==> src/rtl/muldiv_unit.sv <==
// -----------------------------------------------------------------------------
// muldiv_unit
//
// Iterative multiply/divide unit that sits beside the single-cycle ALU in EX.
// It executes MULT/MULTU with a shift-add engine and DIV/DIVU with a restoring
// divider. Each engine retires one bit per clock. The unit also holds the
// architectural HI/LO registers, which software writes through MTHI/MTLO.
//
// Ports
//   i_clk       clock; all state updates on the rising edge
//   i_rst       synchronous active-high reset
//   i_start     issue request; accepted only while o_busy is low
//   i_op        00 MULTU, 01 MULT, 10 DIVU, 11 DIV
//   i_a         multiplicand / dividend
//   i_b         multiplier / divisor
//   i_wr_hi     MTHI write strobe
//   i_wr_lo     MTLO write strobe
//   i_wdata     MTHI/MTLO write data
//   o_busy      operation in flight (hazard logic stalls MFHI/MFLO on it)
//   o_done      one-cycle pulse: HI/LO were just updated by a mul/div
//   o_div_zero  qualifies o_done: the finished op was a divide by zero
//   o_hi        HI register
//   o_lo        LO register
// -----------------------------------------------------------------------------
module muldiv_unit #(
    parameter int WIDTH = 32
) (
    input  logic             i_clk,
    input  logic             i_rst,
    input  logic             i_start,
    input  logic [1:0]       i_op,
    input  logic [WIDTH-1:0] i_a,
    input  logic [WIDTH-1:0] i_b,
    input  logic             i_wr_hi,
    input  logic             i_wr_lo,
    input  logic [WIDTH-1:0] i_wdata,
    output logic             o_busy,
    output logic             o_done,
    output logic             o_div_zero,
    output logic [WIDTH-1:0] o_hi,
    output logic [WIDTH-1:0] o_lo
);

    localparam int ACC_W = 2 * WIDTH;
    localparam int CNT_W = $clog2(WIDTH);

    localparam logic [CNT_W-1:0] LAST_STEP = CNT_W'(WIDTH - 1);
    localparam logic [CNT_W-1:0] CNT_ZERO  = {CNT_W{1'b0}};
    localparam logic [CNT_W-1:0] CNT_ONE   = {{(CNT_W-1){1'b0}}, 1'b1};
    localparam logic [WIDTH-1:0] ZERO_W    = {WIDTH{1'b0}};
    localparam logic [WIDTH-1:0] ONE_W     = {{(WIDTH-1){1'b0}}, 1'b1};
    localparam logic [ACC_W-1:0] ONE_2W    = {{(ACC_W-1){1'b0}}, 1'b1};

    typedef enum logic [1:0] {
        ST_IDLE = 2'b00,
        ST_CALC = 2'b01,
        ST_FIX  = 2'b10
    } state_t;

    // Two's complement negation at operand width.
    function automatic logic [WIDTH-1:0] neg_w(input logic [WIDTH-1:0] v);
        neg_w = ~v + ONE_W;
    endfunction

    // Two's complement negation at full product width.
    function automatic logic [ACC_W-1:0] neg_2w(input logic [ACC_W-1:0] v);
        neg_2w = ~v + ONE_2W;
    endfunction

    // Magnitude of an operand. The most negative value maps onto itself,
    // which reads correctly as its unsigned magnitude.
    function automatic logic [WIDTH-1:0] mag_w(input logic [WIDTH-1:0] v,
                                               input logic             is_signed);
        if (is_signed && v[WIDTH-1]) begin
            mag_w = neg_w(v);
        end else begin
            mag_w = v;
        end
    endfunction

    state_t             state_r, state_nx_s;
    logic [CNT_W-1:0]   cnt_r, cnt_nx_s;
    logic [ACC_W-1:0]   acc_r, acc_nx_s;      // mul: product:multiplier, div: remainder:quotient
    logic [WIDTH-1:0]   opnd_r, opnd_nx_s;    // multiplicand magnitude or divisor magnitude
    logic               is_div_r, is_div_nx_s;
    logic               neg_q_r, neg_q_nx_s;  // negate product / quotient at the end
    logic               neg_r_r, neg_r_nx_s;  // negate remainder at the end
    logic [WIDTH-1:0]   hi_r, hi_nx_s;
    logic [WIDTH-1:0]   lo_r, lo_nx_s;
    logic               done_r, done_nx_s;
    logic               div_zero_r, div_zero_nx_s;
    logic               busy_r;

    logic               start_ok_s;
    logic               zero_div_s;
    logic               is_signed_s;
    logic               last_step_s;
    logic [WIDTH:0]     mul_sum_s;
    logic [WIDTH:0]     rem_ext_s;
    logic [WIDTH-1:0]   rem_diff_s;
    logic               rem_ge_s;
    logic [ACC_W-1:0]   mul_step_s;
    logic [ACC_W-1:0]   div_step_s;
    logic [ACC_W-1:0]   prod_fix_s;
    logic [WIDTH-1:0]   quo_fix_s;
    logic [WIDTH-1:0]   rem_fix_s;

    // Issue qualification and divide-by-zero detection.
    always_comb begin
        start_ok_s  = (state_r == ST_IDLE) && i_start;
        is_signed_s = i_op[0];
        zero_div_s  = start_ok_s && i_op[1] && (i_b == ZERO_W);
        last_step_s = (cnt_r == LAST_STEP);
    end

    // Single-bit engine steps and the final sign correction.
    always_comb begin
        // Shift-add: the carry out of the upper-half add becomes the new MSB.
        mul_sum_s = {1'b0, acc_r[ACC_W-1:WIDTH]} + {1'b0, opnd_r};
        if (acc_r[0]) begin
            mul_step_s = {mul_sum_s, acc_r[WIDTH-1:1]};
        end else begin
            mul_step_s = {1'b0, acc_r[ACC_W-1:1]};
        end

        // Restoring divide: the shifted remainder needs WIDTH+1 bits. A kept
        // difference is always below the divisor, so WIDTH bits hold it.
        rem_ext_s  = acc_r[ACC_W-1:WIDTH-1];
        rem_ge_s   = (rem_ext_s >= {1'b0, opnd_r});
        rem_diff_s = rem_ext_s[WIDTH-1:0] - opnd_r;
        if (rem_ge_s) begin
            div_step_s = {rem_diff_s, acc_r[WIDTH-2:0], 1'b1};
        end else begin
            div_step_s = {acc_r[ACC_W-2:0], 1'b0};
        end

        if (neg_q_r) begin
            prod_fix_s = neg_2w(acc_r);
            quo_fix_s  = neg_w(acc_r[WIDTH-1:0]);
        end else begin
            prod_fix_s = acc_r;
            quo_fix_s  = acc_r[WIDTH-1:0];
        end

        if (neg_r_r) begin
            rem_fix_s = neg_w(acc_r[ACC_W-1:WIDTH]);
        end else begin
            rem_fix_s = acc_r[ACC_W-1:WIDTH];
        end
    end

    // Next-state logic for the IDLE -> CALC -> FIX sequence.
    always_comb begin
        state_nx_s = state_r;
        case (state_r)
            ST_IDLE: begin
                if (start_ok_s && !zero_div_s) begin
                    state_nx_s = ST_CALC;
                end else begin
                    state_nx_s = ST_IDLE;
                end
            end
            ST_CALC: begin
                if (last_step_s) begin
                    state_nx_s = ST_FIX;
                end else begin
                    state_nx_s = ST_CALC;
                end
            end
            ST_FIX: begin
                state_nx_s = ST_IDLE;
            end
            default: begin
                state_nx_s = ST_IDLE;
            end
        endcase
    end

    // Datapath and output next values for each state.
    always_comb begin
        cnt_nx_s      = cnt_r;
        acc_nx_s      = acc_r;
        opnd_nx_s     = opnd_r;
        is_div_nx_s   = is_div_r;
        neg_q_nx_s    = neg_q_r;
        neg_r_nx_s    = neg_r_r;
        hi_nx_s       = hi_r;
        lo_nx_s       = lo_r;
        done_nx_s     = 1'b0;
        div_zero_nx_s = div_zero_r;
        case (state_r)
            ST_IDLE: begin
                if (zero_div_s) begin
                    // Divide by zero completes at once and leaves HI/LO alone.
                    done_nx_s     = 1'b1;
                    div_zero_nx_s = 1'b1;
                end else if (start_ok_s) begin
                    cnt_nx_s    = CNT_ZERO;
                    is_div_nx_s = i_op[1];
                    neg_q_nx_s  = is_signed_s && (i_a[WIDTH-1] ^ i_b[WIDTH-1]);
                    neg_r_nx_s  = is_signed_s && i_a[WIDTH-1];
                    if (i_op[1]) begin
                        opnd_nx_s = mag_w(i_b, is_signed_s);
                        acc_nx_s  = {ZERO_W, mag_w(i_a, is_signed_s)};
                    end else begin
                        opnd_nx_s = mag_w(i_a, is_signed_s);
                        acc_nx_s  = {ZERO_W, mag_w(i_b, is_signed_s)};
                    end
                end else begin
                    // MTHI/MTLO only land when no issue is accepted this cycle.
                    if (i_wr_hi) begin
                        hi_nx_s = i_wdata;
                    end else begin
                        hi_nx_s = hi_r;
                    end
                    if (i_wr_lo) begin
                        lo_nx_s = i_wdata;
                    end else begin
                        lo_nx_s = lo_r;
                    end
                end
            end
            ST_CALC: begin
                cnt_nx_s = cnt_r + CNT_ONE;
                if (is_div_r) begin
                    acc_nx_s = div_step_s;
                end else begin
                    acc_nx_s = mul_step_s;
                end
            end
            ST_FIX: begin
                done_nx_s     = 1'b1;
                div_zero_nx_s = 1'b0;
                cnt_nx_s      = CNT_ZERO;
                if (is_div_r) begin
                    lo_nx_s = quo_fix_s;
                    hi_nx_s = rem_fix_s;
                end else begin
                    lo_nx_s = prod_fix_s[WIDTH-1:0];
                    hi_nx_s = prod_fix_s[ACC_W-1:WIDTH];
                end
            end
            default: begin
                done_nx_s = 1'b0;
            end
        endcase
    end

    // State register.
    always_ff @(posedge i_clk) begin
        if (i_rst) begin
            state_r <= ST_IDLE;
        end else begin
            state_r <= state_nx_s;
        end
    end

    // Datapath, HI/LO and handshake registers.
    always_ff @(posedge i_clk) begin
        if (i_rst) begin
            cnt_r      <= CNT_ZERO;
            acc_r      <= {ACC_W{1'b0}};
            opnd_r     <= ZERO_W;
            is_div_r   <= 1'b0;
            neg_q_r    <= 1'b0;
            neg_r_r    <= 1'b0;
            hi_r       <= ZERO_W;
            lo_r       <= ZERO_W;
            done_r     <= 1'b0;
            div_zero_r <= 1'b0;
            busy_r     <= 1'b0;
        end else begin
            cnt_r      <= cnt_nx_s;
            acc_r      <= acc_nx_s;
            opnd_r     <= opnd_nx_s;
            is_div_r   <= is_div_nx_s;
            neg_q_r    <= neg_q_nx_s;
            neg_r_r    <= neg_r_nx_s;
            hi_r       <= hi_nx_s;
            lo_r       <= lo_nx_s;
            done_r     <= done_nx_s;
            div_zero_r <= div_zero_nx_s;
            busy_r     <= (state_nx_s != ST_IDLE);
        end
    end

    assign o_busy     = busy_r;
    assign o_done     = done_r;
    assign o_div_zero = div_zero_r;
    assign o_hi       = hi_r;
    assign o_lo       = lo_r;

endmodule

==> config.mk <==
export PLATFORM = ihp-sg13g2
export DESIGN_NAME = muldiv_unit
export DESIGN_NICKNAME = d
export VERILOG_FILES = /design/src/rtl/muldiv_unit.sv
export SDC_FILE = /design/constraint.sdc
export NUM_CORES = 1
export LEC_CHECK = 0
export ABC_AREA = 1
export CORE_UTILIZATION = 30
export DETAILED_ROUTE_END_ITERATION = 12
export DONT_BUFFER_PORTS = 1
export GPL_ROUTABILITY_DRIVEN = 0
export GPL_TIMING_DRIVEN = 0
export PLACE_DENSITY = 0.53
export SYNTH_ARGS = -nofsm -noshare
export SYNTH_HDL_FRONTEND = slang
export SYNTH_SLANG_ARGS = --single-unit
export TNS_END_PERCENT = 10
==> constraint.sdc <==
create_clock -name i_clk -period 5.1 [get_ports i_clk]
set_input_delay 0.51 -clock i_clk [delete_from_list [all_inputs] [get_ports i_clk]]
set_output_delay 0.51 -clock i_clk [all_outputs]
set_load 0.005 [all_outputs]
; ---- Word level (Yosys, flattened, before mapping)
; Index checks and enable logic that the tools add are counted.
[word_totals]
reg_bits = 173
latchBits = 0
ram_bits = 0
rom_bits = 0
in_bits = 103
output_inout_bits = 67
mem_count = 0
[op_classes]
add_sub_neg = 8
mul = 0
div = 0
n_lt_le_gt_ge = 1
n_eq_ne = 9
shifts = 0
n_mux = 33
n_bitwise = 7
n_reduce_logical = 20
[op_table]
columns = operator, count
row1 = two-way mux 32 bit, 14
row2 = two-way mux 64 bit, 6
row3 = "adder 32 x 1 -> 32 bit, second input constant", 4
row4 = NOT 32 bit, 4
row5 = one-hot mux 32 bit (2 select lines), 2
row6 = one-hot mux 64 bit (2 select lines), 1
row7 = "adder 64 x 1 -> 64 bit, second input constant", 1
row8 = NOT 64 bit, 1
row9 = adder 32 x 32 -> 33 bit, 1
row10 = greater-or-equal comparator 33 x 32 -> 1 bit, 1
row11 = logical NOT 32 bit, 1
row12 = subtractor 32 bit, 1
row13 = one-hot mux 5 bit (3 select lines), 1
row14 = "!= test 2 bit, second input constant", 6
row15 = two-way mux 5 bit, 2
row16 = AND reduction 3 bit, 3
row17 = AND reduction 4 bit, 2
row18 = logical AND 1 bit, 7
row19 = nonzero test 2 bit, 3
row20 = "adder 5 x 1 -> 5 bit, second input constant", 1
row21 = "== test 5 bit, second input constant", 1
row22 = one-hot mux 1 bit (2 select lines), 2
row23 = one-hot mux 2 bit (2 select lines), 1
row24 = two-way mux 1 bit, 3
row25 = other kinds (9), 9

; ---- Logic depth before layout (Yosys ltp)
[depth]
word_depth = 9
depth_mapped = 44
depth_no_buf = 41

; ---- Worst setup path before layout
; OpenSTA, ideal clock, no wires.
[synth_timing]
path_type = input-to-reg
from = in i_b[1]
to = reg acc_r[7]
setup_ns = 0.127
t_arrival_ns = 3.759
t_required_ns = 4.973
setup_slack_ns = 1.214
path_stages = 44
n_path_buf = 6
cell_sequence = inv_1 > nand3b_1 > nand2b_1 > nor2_1 > inv_1 > nor2_1 > inv_1 > nor2_1 > nand3b_1 > nor2_2 > inv_1 > nor3_1 > nand2b_1 > nor2_1 > nand2_2 > nor3_1 > nand2b_1 > nor2_1 > (+8 left out) > nand2b_2 > nor2_1 > nand2b_1 > nor2_1 > nand4_1 > buf_2 > nand2_1 > buf_8 > inv_8 > nor2_2 > buf_8 > inv_4 > nor2_1 > buf_4 > inv_8 > buf_16 > buf_8 > o21ai_1
[synth_between]
elab_chain_len = 7
elab_cells_between_ends = 11
[synth_lines]
columns = item, line_no
row1 = from (decl), 33  ; input logic [WIDTH-1:0] i_b,
row2 = NOT 32 bit, 62  ; neg_w = ~v + ONE_W;
row3 = adder 32 x 1 -> 32 bit, 62
row4 = two-way mux 32 bit, 74  ; if (is_signed && v[WIDTH-1]) begin
row5 = two-way mux 32 bit, 202  ; if (i_op[1]) begin
row6 = two-way mux 64 bit, 197  ; end else if (start_ok_s) begin
row7 = two-way mux 64 bit, 193  ; if (zero_div_s) begin
row8 = one-hot mux 64 bit (2 select lines), 191  ; case (state_r)
row9 = to (signal assigned), 262  ; acc_r <= {ACC_W{1'b0}};
row10 = to (signal assigned), 274  ; acc_r <= acc_nx_s;
row11 = to (decl), 83  ; logic [ACC_W-1:0] acc_r, acc_nx_s;
; Several ways; a longest one is shown, not always the timed one. The select of a mux whose other input is x is not followed.
; A chain may end at the register's enable or synchronous reset.

; ---- Final worst setup path
[layout_timing]
from = in i_b[0]
to = reg acc_r[6]
; The elaborated chain is that of the path after synthesis.

==> out/results.ini <==
[die]
placementRows = 80
ioPinCount = 170
fp.dieH_um = 342
die_area_um2 = 117000
coreArea_um2 = 92600
nWellTaps = 0
die_w_um = 342
start_util = 0.305

[clock_network]
hold_buffers = 0
cts.clk_slew.worst_paths_ns = 0.02
htree_levels = 5
cts_tree = built
clk_path_buf_depth = 3
cts.sinks = 173
clock_latency_ns = 0.31
numCtsBuffers = 49
cts_root_buffer = buf_16

[worst_setup_path]
slowest_stage = nand3b_1
cp_num_buf_inv = 17
path_delay_family = simple AND/OR/NAND/NOR gates
arrival_ns = 4.85
endpoint_kind = flop
critical_path.max_stage_delay_ns = 0.18
crit_fanout = 8
critPathKind = in -> reg
crit_path_start_kind = input port
required_ns = 5.25
worst_path_most_repeated_cell = nor2_1

[finish]
n_antenna_cell = 0
stdcell_area_um2 = 32800
drive_gt1_frac = 0.0770
fillers = 6231
syn2layout_area_growth_pct = 15.9
nNetsFinal = 2831
register_area_um2 = 8480
multi_input_area_um2 = 15900

[power]
peakVddDrop_v = 0.0254
leakage_uw = 3.89
p_per_area_nw_per_um2 = 150
fin_total_pwr_uw = 4900

[sta]
finalCriticalPeriod_ns = 4.70
fin_crit_sh = 0.922
relSlewSlack = 0.853
fmax_ghz = 0.213
grt_setup_unrepaired = false
clock_skew_ns = 0.0173
worst_slew_pin_slew_ns = 0.369
drv_fanout = 1
timing_hold_violations_final = 0
final_max_slew_viol_count = 0
finalSetupViolations = 0

[job]
maxCapViolCount = 0

[logic_synthesis]
synth_area_per_cell_um2 = 11.9
ys_ff_latch = 173
yosysSeqAreaShare = 0.300
synth_warnings = 1
yosys_most_used_dff = dfrbpq_1
syn-cell-area_um2 = 28200
yosysUniqueCellTypes = 38
syn_inst = 2375

[outcome]
outcome = finished, violations left
violations = fanout limit

[grt]
grt_pass1_vias = 16600
grt_max_degree = 17
overflow = 0
grt_use_total = 0.0999
grt_antenna_before_repair = 0
grt_pass1_wl_mm = 129

[drt]
ant_nets = 0
routed_wl_mm = 90.7
viasPerCell = 6.18
firstDrtPassIters = 7
drc_errors = 0
drt_iter0_drc = 1226
wire_per_inst_um = 33.1
vias = 16900

[place]
dpl_cell_area_um2 = 30400
port_buffers = 0
dp_hpwl_mm = 77.5

[worst_hold_path]
hold_path_class = reg -> reg

worst register-to-register path, delay by kind of cell, from the launching register on:
family                 cells  stage delay (ns)
buffers and inverters      9             1.18
XOR/XNOR                   1             0.13
flip-flops                 1             0.16
AO/OA/AOI/OAI              1             0.07
AND/OR/NAND/NOR           32             2.79
layout by cell type (no fill, tap or decap), types with 2 or more instances in the layout:
cell type,Yosys,final
a221oi_1,4,4
o21ai_1,324,324
buf_8,41,41
a21o_1,6,6
a21oi_2,7,7
inv_8,2,2
a22oi_1,18,18
nand4_1,5,5
xnor2_1,59,59
inv_4,11,11
inv_2,26,26
nor2_1,197,195
nor4_1,7,7
nor2b_1,42,42
a21oi_1,351,351
nor3_2,2,2
and2_1,4,4
nand2b_2,4,4
nor2_2,19,21
nand2_1,424,424
nand2b_1,34,34
nand2_2,15,15
buf_2,6,12
buf_4,12,12
buf_16,8,57
inv_1,193,206
nand3b_1,34,34
nor3_1,15,15
buf_1,131,255
xor2_1,41,41
dfrbpq_1,173,173
tiehi,1,173
nand3_1,154,154
power breakdown:
part           switching [uW]  total, uW  internal, uW
logic                     602        930           328
clock network             563       1970          1400
registers                47.6       2010          1960
worst paths after layout:
| check | cells after the start | to | start | slack [ns] |
|---|---|---|---|---|
| setup / recovery | 46 | acc_r[6] | i_b[0] | 0.40 |
| hold reg to reg | 2 | cnt_r[2] | cnt_r[2] | 0.30 |
| setup reg to reg | 43 | acc_r[48] | acc_r[33] | 0.64 |
| hold / removal | 2 | cnt_r[2] | cnt_r[2] | 0.30 |
final cells by class:
class,count,share of cell area
multi-input combinational,1771,0.485
sequential,173,0.259
timing repair buffer,130,0.0291
tie,173,0.0383
inverter,232,0.0426
clock inverter,13,0.00216
clock buffer,49,0.0679
buffer,198,0.0766
state kept, by name (all words and copies together), names as in the netlist, 2 cells and up:
register / cells
state_r: 2
cnt_r: 5
o_lo: 32
o_hi: 32
acc_r: 64
opnd_r: 32
through the flow:
stage	cells	util	hold WS (ns)	TNS (ns)	worst slack, ns
2_1_floorplan	2547	-	0.272	0	1.21
3_3_place_gp	2547	0.319	0.281	0	0.450
3_5_place_dp	2676	0.329	0.291	-0.941	-0.0717
4_1_cts	2738	0.353	0.298	0	0.220
5_1_grt	2739	0.354	0.294	0	0.00289
6_report	2739	0.354	0.297	0	0.398
cell families (layout without fill, tap and decap cells):
logic type | Yosys count | after routing | share of synthesized area
other | 1 | 173 | 0.000257
buffers and inverters | 430 | 622 | 0.138
DFF | 173 | 173 | 0.300
AOI/OAI and AO/OA | 710 | 710 | 0.232
and+or+nand+nor | 960 | 960 | 0.277
muxes | 1 | 1 | 0.000642
xor gates and xnor gates | 100 | 100 | 0.0514
Yosys cell counts, types with 15 or more instances:
| library cell | count | share of area |
|---|---|---|
| xnor2_1 | 59 | 0.030 |
| nor2_2 | 19 | 0.0073 |
| nand3b_1 | 34 | 0.015 |
| buf_1 | 131 | 0.034 |
| nand2_1 | 424 | 0.11 |
| dfrbpq_1 | 173 | 0.30 |
| xor2_1 | 41 | 0.021 |
| a21oi_1 | 351 | 0.11 |
| nand2b_1 | 34 | 0.011 |
| a22oi_1 | 18 | 0.0069 |
| nor2_1 | 197 | 0.051 |
| o21ai_1 | 324 | 0.10 |
| inv_1 | 193 | 0.037 |
| buf_8 | 41 | 0.034 |
| nand3_1 | 154 | 0.049 |
| nand2_2 | 15 | 0.0058 |
| nor3_1 | 15 | 0.0048 |
| nor2b_1 | 42 | 0.013 |
| inv_2 | 26 | 0.0067 |
layer usage:
layer | global-route usage | wire length [um]
Metal2 | 0.233 | 44100
Metal3 | 0.166 | 41500
Metal4 | 0.00687 | 5010
Metal5 | 0 | 54
timing repair:
item | in CTS | in global routing
resized for setup | 0 | 8
setup buffers | 0 | 1
endpoints found under the setup margin | 0 | 42
No activity file was read; power rests on OpenSTA's default activity.
